### src/rtl/control_riesgos.sv
// rtl/control_riesgos.sv - pipeline stall/flush/redirect sequencer for the 5-stage MIPS core
module control_riesgos #(
    parameter int MEM_LAT = 1,
    parameter int CNT_W   = 16
) (
    input  logic             clk,
    input  logic             reset,
    input  logic             mem_leer_EX,
    input  logic [4:0]       rt_EX,
    input  logic [4:0]       rs_ID,
    input  logic [4:0]       rt_ID,
    input  logic             usa_rt_ID,
    input  logic             salto_EX,
    input  logic             branch_taken_MEM,
    input  logic             mem_leer_MEM,
    input  logic             mem_escribir_MEM,
    input  logic             halt_req,
    output logic             pc_write,
    output logic             if_id_write,
    output logic             id_ex_write,
    output logic             ex_mem_write,
    output logic             mem_wb_write,
    output logic             if_id_flush,
    output logic             id_ex_flush,
    output logic             ex_mem_flush,
    output logic [1:0]       redirect,
    output logic             halted,
    output logic [CNT_W-1:0] stall_count,
    output logic [CNT_W-1:0] flush_count
);

    typedef enum logic [1:0] {
        RUN      = 2'd0,
        MEM_WAIT = 2'd1,
        HALT     = 2'd2
    } state_t;

    // The first stalled cycle happens in RUN and the release cycle in MEM_WAIT
    // sees a zero counter, so the counter starts two below the latency.
    localparam logic [4:0]       WAIT_INIT = (MEM_LAT > 1) ? 5'(MEM_LAT - 2) : 5'd0;
    localparam logic [CNT_W-1:0] CNT_MAX   = '1;
    localparam logic             MEM_SLOW  = (MEM_LAT > 1);

    state_t           state_q, state_d;
    logic [4:0]       wait_q, wait_d;
    logic [CNT_W-1:0] stall_q, stall_d;
    logic [CNT_W-1:0] flush_q, flush_d;

    logic mem_acc;
    logic load_use;

    assign mem_acc  = mem_leer_MEM | mem_escribir_MEM;
    assign load_use = mem_leer_EX && (rt_EX != 5'd0) &&
                      ((rt_EX == rs_ID) || (usa_rt_ID && (rt_EX == rt_ID)));

    assign stall_count = stall_q;
    assign flush_count = flush_q;

    // Next-state, counter updates and same-cycle pipeline controls
    always_comb begin
        state_d      = state_q;
        wait_d       = wait_q;
        stall_d      = stall_q;
        flush_d      = flush_q;
        pc_write     = 1'b1;
        if_id_write  = 1'b1;
        id_ex_write  = 1'b1;
        ex_mem_write = 1'b1;
        mem_wb_write = 1'b1;
        if_id_flush  = 1'b0;
        id_ex_flush  = 1'b0;
        ex_mem_flush = 1'b0;
        redirect     = 2'b00;
        halted       = 1'b0;

        if (reset) begin
            pc_write     = 1'b0;
            if_id_write  = 1'b0;
            id_ex_write  = 1'b0;
            ex_mem_write = 1'b0;
            mem_wb_write = 1'b0;
            state_d      = RUN;
            wait_d       = 5'd0;
            stall_d      = '0;
            flush_d      = '0;
        end else begin
            case (state_q)
                RUN: begin
                    if (mem_acc && MEM_SLOW) begin
                        pc_write     = 1'b0;
                        if_id_write  = 1'b0;
                        id_ex_write  = 1'b0;
                        ex_mem_write = 1'b0;
                        mem_wb_write = 1'b0;
                        wait_d       = WAIT_INIT;
                        state_d      = MEM_WAIT;
                    end else if (branch_taken_MEM) begin
                        redirect     = 2'b10;
                        if_id_flush  = 1'b1;
                        id_ex_flush  = 1'b1;
                        ex_mem_flush = 1'b1;
                        if (flush_q != CNT_MAX) flush_d = flush_q + 1'b1;
                    end else if (salto_EX) begin
                        redirect    = 2'b01;
                        if_id_flush = 1'b1;
                        id_ex_flush = 1'b1;
                        if (flush_q != CNT_MAX) flush_d = flush_q + 1'b1;
                    end else if (load_use) begin
                        pc_write    = 1'b0;
                        if_id_write = 1'b0;
                        id_ex_flush = 1'b1;
                        if (stall_q != CNT_MAX) stall_d = stall_q + 1'b1;
                    end else if (halt_req) begin
                        state_d = HALT;
                    end
                end
                MEM_WAIT: begin
                    if (wait_q != 5'd0) begin
                        pc_write     = 1'b0;
                        if_id_write  = 1'b0;
                        id_ex_write  = 1'b0;
                        ex_mem_write = 1'b0;
                        mem_wb_write = 1'b0;
                        wait_d       = wait_q - 5'd1;
                    end else begin
                        state_d = RUN;
                    end
                end
                HALT: begin
                    pc_write     = 1'b0;
                    if_id_write  = 1'b0;
                    id_ex_write  = 1'b0;
                    ex_mem_write = 1'b0;
                    mem_wb_write = 1'b0;
                    halted       = 1'b1;
                    if (!halt_req) state_d = RUN;
                end
                default: begin
                    state_d = RUN;
                end
            endcase
        end
    end

    // State, wait counter and performance counter registers
    always_ff @(posedge clk) begin
        if (reset) begin
            state_q <= RUN;
            wait_q  <= 5'd0;
            stall_q <= '0;
            flush_q <= '0;
        end else begin
            state_q <= state_d;
            wait_q  <= wait_d;
            stall_q <= stall_d;
            flush_q <= flush_d;
        end
    end

endmodule

### config.mk
export PLATFORM = asap7
export DESIGN_NAME = control_riesgos
export DESIGN_NICKNAME = d
export VERILOG_FILES = /design/src/rtl/control_riesgos.sv
export SDC_FILE = /design/constraint.sdc
export NUM_CORES = 1
export LEC_CHECK = 0
export BUFFER_PORTS_ARGS = -buffer_cell BUFx2_ASAP7_75t_R
export CAP_MARGIN = 20
export CORE_MARGIN = 1.5
export CORE_UTILIZATION = 30
export CORNER = BC
export DETAILED_ROUTE_END_ITERATION = 7
export PLACE_DENSITY = 0.63
export SLEW_MARGIN = 0
export SYNTH_ARGS = -nofsm -noshare
export SYNTH_HDL_FRONTEND = slang
export SYNTH_SLANG_ARGS = --single-unit
### constraint.sdc
# times in ps, capacitances in fF
create_clock -name clk -period 590 [get_ports clk]
set_clock_uncertainty 15 [all_clocks]
set_input_delay 59 -clock clk [delete_from_list [all_inputs] [get_ports clk]]
set_output_delay 59 -clock clk [all_outputs]
set_load 2 [all_outputs]
---- Yosys cells after proc, flatten, opt, wreduce, memory -nomap -nowiden ----
Cells that the tools add are included.
word-level totals
  memory bits (writable) .................. 0
  bits in latches ......................... 0
  memories kept ........................... 0
  ROM bits ................................ 0
  output and inout bits ................... 43
  bits of input ports ..................... 24
  bits in registers ....................... 39
  logic and storage cells ................. 69
cells by class
  order comparisons ....................... 0
  equal/unequal tests ..................... 12
  bitwise operators ....................... 2
  multipliers ............................. 0
  shift operators ......................... 0
  reduce and logical (&&, ||, !) cells .... 12
  add/subtract/negate cells ............... 3
  muxes and demuxes ....................... 36
  divide/modulo/power cells ............... 0
operators by type and width
  kind                     count
  $mux W16                 3
  $add A16 B1 Y16 const B  2
  $ne A16 B16 Y1 const B   2
  $mux W1                  21
  $mux W2                  9
  $ne A2 B2 Y1 const B     6
  $eq A5 B5 Y1             2
  $reduce_bool A5 Y1       2
  $pmux W2 S3              1
  $reduce_and A6 Y1        1
  $reduce_and A5 Y1        1
  $sub A5 B1 Y5 const B    1
  $reduce_and A2 Y1        2
  $logic_and A1 B1 Y1      3
  $pmux W1 S3              1
  $eq A2 B1 Y1 const B     1
  $eq A2 B2 Y1 const B     1
  $logic_not A2 Y1         1
  $not A1 Y1               2
  $pmux W1 S2              1
  $reduce_bool A2 Y1       1
  $logic_or A1 B1 Y1       1

---- Depth between registers and ports, before layout ----
Gate-level depths: netlist of the first run.
  word-level depth ........................ 9
  depth in mapped cells ................... 8
  depth with buffers taken out ............ 6

---- Least setup slack after synthesis of the first run ----
Ideal clock, no wire load.
  kind .................................... in2out
  start ................................... input port rt_EX[3]
  end ..................................... output port pc_write
  path slack .............................. 324.9 ps
  required time ........................... 516.0 ps
  cell stages on the path ................. 7
  path buffers ............................ 2
  arrival ................................. 191.1 ps
  path through ............................ XNOR2x2 AND5x1 AO21x1 BUFx2 NAND2x1 OA21x2 BUFx2
between the ends
  word-level cells in the longest chain between the ends .. 9
  elaborated cells on any way between the ends .. 12
  classes of those cells .................. eq/ne (2); mux (5); reduce/logical (5)
ends and longest elaborated chain
  item                       RTL line  RTL
  start, declared            9         input logic [4:0] rt_EX,
  $eq A5 B5 Y1               54        ((rt_EX == rs_ID) || (usa_rt_ID && (rt_EX == rt_ID)));
  $logic_and A1 B1 Y1        54
  $logic_or A1 B1 Y1         54
  $logic_and A1 B1 Y1 (*)    53        assign load_use = mem_leer_EX && (rt_EX != 5'd0) &&
  $mux W1 (*) (3 in series)  -
  $pmux W1 S3 (*)            -
  $mux W1 (*)                -
  end, declared              18        output logic pc_write,
Mark *: on every way between the ends. The rest lies on a longest branch, timed or not.

---- Worst setup path after layout of the first run ----
  start ................................... input port reset
  end ..................................... output port id_ex_flush
between the ends
  word-level cells in the longest chain between the ends .. 1
ends and longest elaborated chain
  item             RTL line  RTL
  start, declared  7         input logic reset,
  $mux W1          76        if (reset) begin
  end, declared    24        output logic id_ex_flush,
Every way passes these cells.

==> results.tsv, run 1 <==
stage	metric	value	unit
clock_tree	clock-sinks	33	
die	die_h	12.55	um
timing	fin_crit	301.1	ps
route	num_vias	2028	
synthesis	ys_types	29	
die	core_area	87.25	sq um
route	wl_per_cell	1.650	um
worst_setup_path	rr_worst_depth	6	
timing	max_freq	3.321	GHz
grt	grt_overflow_total	0	
clock_tree	cts_setup_buffers	0	
worst_setup_path	worst_ep_required_time	516	ps
synthesis	synth_area	27.37	sq um
route	first_pass_iters	3	
die	die_area	157.5	sq um
synthesis	yosys.area.top_type_share	35.16	%
die	rows	34	
grt	first_global_vias	1927	
worst_setup_path	r2r-start	stall_count[10]	
synthesis	syn_inst	217	
timing	worst_pin_slew	160.3	ps
route	via_per_inst	5.861	
layout	nNetsFinal	301	
synthesis	syn_avg_cell_area	0.1261	sq um
timing	rsz0062_at_grt	false	
synthesis	synthArstFlopShare	0	%
clock_tree	clock_path_buffers	2	
synthesis	yosys_warnings	1	
hold_path	hold_path_class	primary input to register	
grt	grt_pass1_wl	924	um
synthesis	yosysSeqAreaShare	35.16	%
placement	dp_hpwl	462.8	um
power_and_ir_drop	fin_total_pwr	0.1685	mW
hold_path	holdCritStartpoint	halt_req	
job	drv_cap	0	
synthesis	yosysTopAreaCell	DFFHQNx1	
route	routed_wl	571	um
outcome	outcome	finished clean	
clock_tree	path_clk_slew	22	ps
power_and_ir_drop	pwr-share-comb	13.0	%
synthesis	synth_nets	241	
synthesis	yosys-top-cells-area	DFFHQNx1 35%, XNOR2x2 9.4%, OAI21x1 6.4%	
power_and_ir_drop	peakVddDrop	1.087	mV
worst_setup_path	crit_fanout	31	
placement	place.gp.congestion	0.5470	
die	die-width	12.55	um
timing	fin_crit_sh	51.04	%
power_and_ir_drop	swShare	24.27	%
synthesis	synthFlopType	DFFHQNx1	
placement	io_buffers	64	
hold_path	min_path_cells	2	
timing	final.setup.tns	0	ps
power_and_ir_drop	p_int	0.1276	mW
timing	setup_viol	0	
clock_tree	cts_root_buf	BUFx2	
clock_tree	cts_htree_levels	2	
worst_setup_path	worstSetupEndpointType	output pin	
clock_tree	cts_inserted_buffers	5	
worst_setup_path	critical_path_class	primary input to output pin	
layout	final_layout_size_suffix_gt1_share	44.60	%
power_and_ir_drop	p_clk_share	35.9	%
timing	hold_slack	15.28	ps
layout	syn2layout_area_growth	23.71	%
grt	grt_start_max_net_pins	32	
layout	diodes	0	
hold_path	hold-path-endpoint	state_q[1]	
grt	grt_use_total	4.467	%
route	final_antenna_net_count	0	
timing	maxSlewViolCount	0	
synthesis	synth-seq-cells	33	
route	drc	0	
clock_tree	cts_resized	0	
worst_setup_path	crit_arrival	227	ps
route	drt_iter0_markers	37	
timing	slew_headroom	49.90	%
power_and_ir_drop	sequentialPowerShare	51.1	%
worst_setup_path	cp-start-kind	primary input	
synthesis	post-synth-top-count-cell	INVx1	
synthesis	yosys-top-cells-count	38 x INVx1, 33 x DFFHQNx1, 16 x XNOR2x2	
clock_tree	cts_tree	done	
die	start_util	31.37	%
worst_setup_path	r2r_end	stall_count[14]	
worst_setup_path	ff2ff_setup_slack	338	ps
power_and_ir_drop	p_leak	21.70	nW
power_and_ir_drop	power.switching	0.04090	mW
die	io_pins	67	
clock_tree	postCtsHoldBufs	0	
clock_tree	insertion_delay	37	ps
power_and_ir_drop	powerDensity	4977	nW/um^2
timing	hold_violations	0	
per-stage QoR:
stage | cells | area (sq um) | utilization [%] | setup WS, ps
floorplan | 217 | 27.37 | - | 324.9
detailed placement | 338 | 33.02 | 37.85 | 283.7
finish | 346 | 33.85 | 38.80 | 288.9
global route | 346 | 33.85 | 38.80 | 277.1
CTS | 346 | 33.85 | 38.80 | 282.9
global placement | 338 | 33.02 | 37.85 | 283.9
flip-flops by register name, summed over array words and instances (netlist names):
signal,cells
flush_count,16
stall_count,16
state_q,1
worst max path at each step:
| stage | from | to |
|---|---|---|
| 2_1_floorplan | rt_EX[3] | pc_write |
| 4_1_cts | reset | id_ex_flush |
| 3_3_place_gp | reset | id_ex_flush |
| 5_1_grt | reset | id_ex_flush |
| 6_report | reset | id_ex_flush |
| 3_5_place_dp | reset | id_ex_flush |
critical path: stages:
cell     delay, ps
BUFx2           21
INVx1           70
AND2x2          37
INVx1           10
AOI21x1          9
BUFx2           16
power by group through the flow:
stage	clock (mW)	combinational (mW)	sequential, mW
floorplan	0	0.0158	0.0894
global placement	0	0.0221	0.0895
detailed placement	0	0.0222	0.0895
CTS	0.0615	0.0223	0.0860
global route	0.0646	0.0230	0.0861
finish	0.0605	0.0220	0.0860
metal layers:
metal  up-vias  track usage, %  wire (um)
M1         848               -          -
M7           -               0          0
M4          28           3.306         73
M2        1042           10.01        241
M5           0           1.394         19
M6           0               0          0
M3         110           7.391        236
placed cells by master (no fill, tap or decap), types with 4 or more instances in the layout:
cell type / netlist / routed
AND3x1: 15 / 15
BUFx2: 10 / 69
AO21x1: 4 / 4
OR3x1: 12 / 12
OAI21x1: 15 / 15
OR5x1: 4 / 4
OA21x2: 4 / 4
AOI21x1: 6 / 6
OR4x1: 8 / 8
DFFHQNx1: 33 / 33
AND2x2: 10 / 10
INVx1: 38 / 38
OA211x2: 6 / 6
XNOR2x2: 16 / 16
NAND2x1: 7 / 7
cell type report:
class / instances / area [sq um]
Clock buffer: 8 / 0.8311
Tap cell: 68 / 1.983
Timing Repair Buffer: 64 / 4.666
Multi-Input combinational cell: 135 / 15.09
Fill cell: 452 / 53.39
Sequential cell: 33 / 9.623
Inverter: 38 / 1.662
logic make-up after synthesis:
| logic type | synth area share (%) |
|---|---|
| and+or+nand+nor | 30.85 |
| buffers and inverters | 9.696 |
| xor gates and xnor gates | 10.02 |
| DFF | 35.16 |
| AOI/OAI and AO/OA | 14.28 |
No activity file was read; power rests on OpenSTA's default activity.
==> inputs of run 2 (changes only) <==
Clock period 590 ps to 290 ps, I/O delays scaled along.
==> results.tsv, run 2 (synthesized netlist as in run 1, its figures left out) <==
stage	metric	value	unit	change
worst_setup_path	crit_family	simple AND/OR/NAND/NOR gates		
timing	worst_pin_slew	83.38	ps	-76.94 ps
clock_tree	clock_path_buffers	2		unchanged
die	core_area	87.25	sq um	unchanged
timing	fin_crit_sh	86.25	%	
route	routed_wl	571	um	unchanged
power_and_ir_drop	p_leak	21.63	nW	-0.35%
timing	setup_viol	0		unchanged
grt	grt_pass1_wl	922	um	-0.22%
layout	syn2layout_area_growth	23.81	%	about the same
clock_tree	cts_root_buf	BUFx2		
power_and_ir_drop	pwr-share-comb	14.6	%	+1.6 points
hold_path	hold_path_class	primary input to register		
route	wirelength_m2	233	um	-3.3%
grt	first_global_vias	1939		+0.62%
grt	use_m4	3.035	%	-0.27 points
timing	final.setup.tns	0	ps	unchanged
worst_setup_path	critical_path_class	register to register		
timing	fin_crit	250.1	ps	
placement	io_buffers	64		unchanged
power_and_ir_drop	powerDensity	9270	nW/um^2	+86%
die	rows	34		unchanged
worst_setup_path	cp-start-kind	register		
die	die_h	12.55	um	unchanged
route	first_pass_iters	3		unchanged
power_and_ir_drop	p_clk_share	29.7	%	-6.2 points
worst_setup_path	crit_arrival	266	ps	+39 ps
timing	slew_headroom	73.94	%	+24 points
worst_setup_path	crit_fanout	18		-42%
grt	grt_use_total	4.433	%	-0.034 points
timing	rsz0062_at_grt	false		
worst_setup_path	cpPeakStageDelay	49	ps	-22 ps
die	die_area	157.5	sq um	unchanged
clock_tree	cts_tree	done		
grt	use_m3	7.372	%	-0.019 points
grt	grt_start_max_net_pins	19		-41%
timing	max_freq	3.998	GHz	
outcome	outcome	finished clean		
die	die-width	12.55	um	unchanged
placement	place.gp.congestion	0.5452		-0.33%
clock_tree	cts_htree_levels	2		unchanged
worst_setup_path	worstSetupEndpointType	register		
power_and_ir_drop	sequentialPowerShare	55.7	%	+4.6 points
worst_setup_path	crit_slowest_cell	DFFHQNx1		
layout	mostFrequentLayoutCell	BUFx2		
clock_tree	clock-sinks	33		unchanged
route	final_antenna_net_count	0		unchanged
grt	grt.busiest_layer	M2		
route	dr_wl_m4	75	um	+2.7%
route	via_per_inst	5.848		-0.22%
route	wl_per_cell	1.636	um	-0.86%
timing	hold_slack	2.181	ps	-13.10 ps
placement	dp_hpwl	465.9	um	+0.67%
power_and_ir_drop	power.switching	0.08058	mW	+97%
clock_tree	insertion_delay	38	ps	about the same
clock_tree	cts_resized	0		unchanged
power_and_ir_drop	swShare	25.65	%	+1.4 points
job	drv_cap	0		unchanged
power_and_ir_drop	p_int	0.2335	mW	+83%
power_and_ir_drop	peakVddDrop	2.537	mV	+130%
route	num_vias	2041		+0.64%
worst_setup_path	worstPathCellList	OR4x1 -> OR5x1 -> OR2x6 -> NAND3x2 -> OR3x4 -> AND3x1		
layout	final_layout_size_suffix_gt1_share	45.20	%	+0.59 points
layout	final_cell_mix	73 x BUFx2, 38 x INVx1, 33 x DFFHQNx1		
route	drt_iter0_markers	24		-35%
clock_tree	cts_inserted_buffers	5		unchanged
grt	grt_overflow_total	0		unchanged
layout	diodes	0		unchanged
timing	maxSlewViolCount	0		unchanged
clock_tree	path_clk_slew	24	ps	+2 ps
grt	use_m2	10.04	%	+0.027 points
die	io_pins	67		unchanged
layout	nNetsFinal	305		+1.3%
route	drc	0		unchanged
timing	hold_violations	0		unchanged
route	m3_length	240	um	+1.7%
die	start_util	31.37	%	unchanged
worst_setup_path	critical_path_buf_inv_count	0		-4
worst_setup_path	worst_ep_required_time	306	ps	-210 ps
-- run 2: changes by cell type in the layout (fill, tap and decap cells not counted) --
cell    before  now
BUFx4f       2    1
BUFx3        0    1
BUFx12       1    0
BUFx2       69   73
-- run 2: per-layer routing --
metal,part of all wire [%],vias up
M7,0,-
M2,41,1042
M1,-,854
M6,0,0
M5,3.7,0
M3,42,118
M4,13,27
-- run 2: worst min-delay path, delay by kind of cell --
family          cells  cell delay (ps)
compound gates      1                8
buf+inv             2               30
-- run 2: cell type report --
cell class                 instances  area, sq um
sequential                        33        9.623
inverter                          38        1.662
clock buffer                       7       0.5540
tap                               68        1.983
timing repair buffer              68        4.972
fill                             489        53.36
multi-input combinational        135        15.09
-- run 2: power by group through the flow --
stage | Clock [mW] | Sequential, mW | Combinational [mW]
floorplan | 0 | 0.182 | 0.0321
global placement | 0 | 0.182 | 0.0453
detailed placement | 0 | 0.182 | 0.0456
CTS | 0.0947 | 0.175 | 0.0465
global route | 0.0988 | 0.175 | 0.0481
finish | 0.0933 | 0.175 | 0.0458
-- run 2: repair_timing --
| action | 4_1_cts | 5_1_grt |
|---|---|---|
| hold buffers | 3 | 0 |
| setup buffers | 0 | 0 |
| endpoints found under the hold margin | 5 | 0 |
-- run 2: path summary, 6_finish.rpt --
check / slack (ps) / startpoint / cells after the start / end
worst min register to register: 24 / stall_count[15] / 1 / stall_count[15]
worst max-delay path: 40 / stall_count[10] / 6 / stall_count[14]
worst max register to register: 40 / stall_count[10] / 6 / stall_count[14]
worst min-delay path: 2 / reset / 3 / stall_count[3]
-- run 2: metrics by stage --
step	std cells	utilization [%]	area [sq um]	power [mW]	setup slack (ps)
after floorplan	217	-	27.37	0.2139	55.36
after global placement	339	37.95	33.11	0.2274	39.73
after detailed placement	339	37.95	33.11	0.2277	37.87
after CTS	349	38.84	33.88	0.3162	41.74
after global routing	349	38.84	33.88	0.3220	34.32
final	349	38.84	33.88	0.3141	39.88
==> inputs of run 3 (changes only) <==
Settings changed: ABC_CLOCK_PERIOD_IN_PS set to 290, CTS_BUF_LIST set to BUFx4_ASAP7_75t_R BUFx8_ASAP7_75t_R BUFx16f_ASAP7_75t_R.
==> results.tsv, run 3 (synthesized netlist as in run 1, its figures left out) <==
stage	metric	value	unit	change
grt	grt_pass1_wl	923	um	+0.11%
worst_setup_path	worst_ep_required_time	309	ps	+3 ps
clock_tree	clock-sinks	33		unchanged
worst_setup_path	crit_slowest_cell	DFFHQNx1		
die	rows	34		unchanged
worst_setup_path	crit_family	simple AND/OR/NAND/NOR gates		
clock_tree	cts_htree_levels	2		unchanged
worst_setup_path	crit_fanout	18		unchanged
timing	hold_violations	0		unchanged
grt	grt_overflow_total	0		unchanged
grt	first_global_vias	1948		+0.46%
clock_tree	cts_inserted_buffers	5		unchanged
clock_tree	insertion_delay	41	ps	+3 ps
worst_setup_path	worstPathCellList	OR4x1 -> OR5x1 -> OR2x6 -> NAND3x2 -> OR3x4 -> AND3x1		
hold_path	hold_path_class	primary input to register		
worst_setup_path	r2r_end	stall_count[14]		
worst_setup_path	critPathLaunch	stall_count[10]		
grt	grt_use_total	4.437	%	about the same
worst_setup_path	critical_path_buf_inv_count	0		unchanged
route	final_antenna_net_count	0		unchanged
clock_tree	cts_resized	0		unchanged
worst_setup_path	r2r-start	stall_count[10]		
worst_setup_path	ff2ff_setup_slack	40	ps	about the same
clock_tree	clock_path_buffers	2		unchanged
worst_setup_path	rr_worst_depth	6		unchanged
placement	io_buffers	64		unchanged
route	num_vias	2065		+1.2%
timing	worst_pin_slew	83.98	ps	+0.6015 ps
placement	place.gp.congestion	0.5452		unchanged
route	drc	0		unchanged
worst_setup_path	cp_num_cells	6		unchanged
timing	maxSlewViolCount	0		unchanged
route	drt_iter0_markers	18		-25%
layout	final_cell_mix	67 x BUFx2, 38 x INVx1, 33 x DFFHQNx1		
layout	mostFrequentLayoutCell	BUFx2		
die	io_pins	67		unchanged
timing	fin_crit_sh	86.07	%	-0.18 points
grt	grt_start_max_net_pins	19		unchanged
timing	max_freq	4.006	GHz	+0.21%
worst_setup_path	worstSetupEndpointType	register		
power_and_ir_drop	fin_total_pwr	0.3436	mW	+9.4%
hold_path	min_path_cells	3		unchanged
layout	nNetsFinal	305		unchanged
power_and_ir_drop	powerDensity	10070	nW/um^2	+8.7%
route	first_pass_iters	2		-1
die	die_h	12.55	um	unchanged
worst_setup_path	cpPeakStageDelay	47	ps	-2 ps
timing	hold_slack	0.4478	ps	-1.733 ps
timing	fin_crit	249.6	ps	-0.5160 ps
power_and_ir_drop	peakVddDrop	2.969	mV	+17%
clock_tree	cts_tree	done		
clock_tree	cts_root_buf	BUFx4		
die	start_util	31.37	%	unchanged
power_and_ir_drop	p_leak	21.89	nW	+1.2%
placement	dp_hpwl	465.9	um	unchanged
route	via_per_inst	5.917		+1.2%
die	die-width	12.55	um	unchanged
route	wl_per_cell	1.648	um	+0.70%
worst_setup_path	cp-start-kind	register		
layout	diodes	0		unchanged
worst_setup_path	critical_path_class	register to register		
timing	setup_viol	0		unchanged
route	routed_wl	575	um	+0.70%
layout	syn2layout_area_growth	24.67	%	
timing	final.setup.tns	0	ps	unchanged
clock_tree	postCtsHoldBufs	3		unchanged
clock_tree	cts_setup_buffers	0		unchanged
timing	rsz0062_at_grt	false		
die	die_area	157.5	sq um	unchanged
outcome	outcome	finished clean		
layout	final_layout_size_suffix_gt1_share	45.20	%	unchanged
clock_tree	path_clk_slew	16	ps	-8 ps
timing	slew_headroom	73.76	%	-0.19 points
die	core_area	87.25	sq um	unchanged
worst_setup_path	crit_arrival	268	ps	+2 ps
worst_setup_path	cp-endpoint	stall_count[14]		
job	drv_cap	0		unchanged
[run 3: cell types whose count changed in the layout (fill, tap and decap cells not counted)]
cell    change
BUFx4f      -1
BUFx2       -6
BUFx4       +6
BUFx8       +1
[run 3: worst min path at each step]
stage / from / to / slack (ps)
after floorplan: halt_req / state_q[1] / 14
after global placement: stall_count[15] / stall_count[15] / 24
after detailed placement: stall_count[15] / stall_count[15] / 24
after CTS: reset / stall_count[5] / 0.4
after global routing: reset / stall_count[6] / 1
final: reset / stall_count[5] / 0.4
[run 3: layer usage]
metal / track usage (%) / part of all wire [%] / routed length [um] / vias up
M7: 0 / 0 / 0 / -
M6: 0 / 0 / 0 / 0
M5: 1.470 / 3.5 / 20 / 0
M4: 3.035 / 12 / 70 / 27
M3: 7.391 / 42 / 242 / 116
M2: 10.04 / 42 / 242 / 1068
M1: - / - / - / 854
[run 3: report_power, final]
group          internal (mW)  switching, mW  total [mW]
Clock                 0.0648         0.0568       0.122
Sequential             0.174        0.00239       0.176
Combinational         0.0250         0.0210      0.0459
[run 3: layout make-up]
class                   instances  area, sq um
clock buffers                   7       0.7873
inverters                      38        1.662
fillers                       486        53.13
flip-flops and latches         33        9.623
multi-input cells             135        15.09
well taps                      68        1.983
repair buffers                 68        4.972
[run 3: metrics by stage]
stage / worst slack [ps] / cells / util (%) / instance area, sq um
after floorplan: 55.36 / 217 / - / 27.37
after global placement: 39.73 / 339 / 37.95 / 33.11
after detailed placement: 37.87 / 339 / 37.95 / 33.11
after CTS: 42.84 / 349 / 39.10 / 34.12
after global routing: 35.38 / 349 / 39.10 / 34.12
final: 40.40 / 349 / 39.10 / 34.12
[run 3: worst reg2reg max path, stage by stage, from the launching register on]
cell and delay, ps:
DFFHQNx1 47, OR4x1 35, OR5x1 39, OR2x6 24, NAND3x2 34, OR3x4 33
AND3x1 18
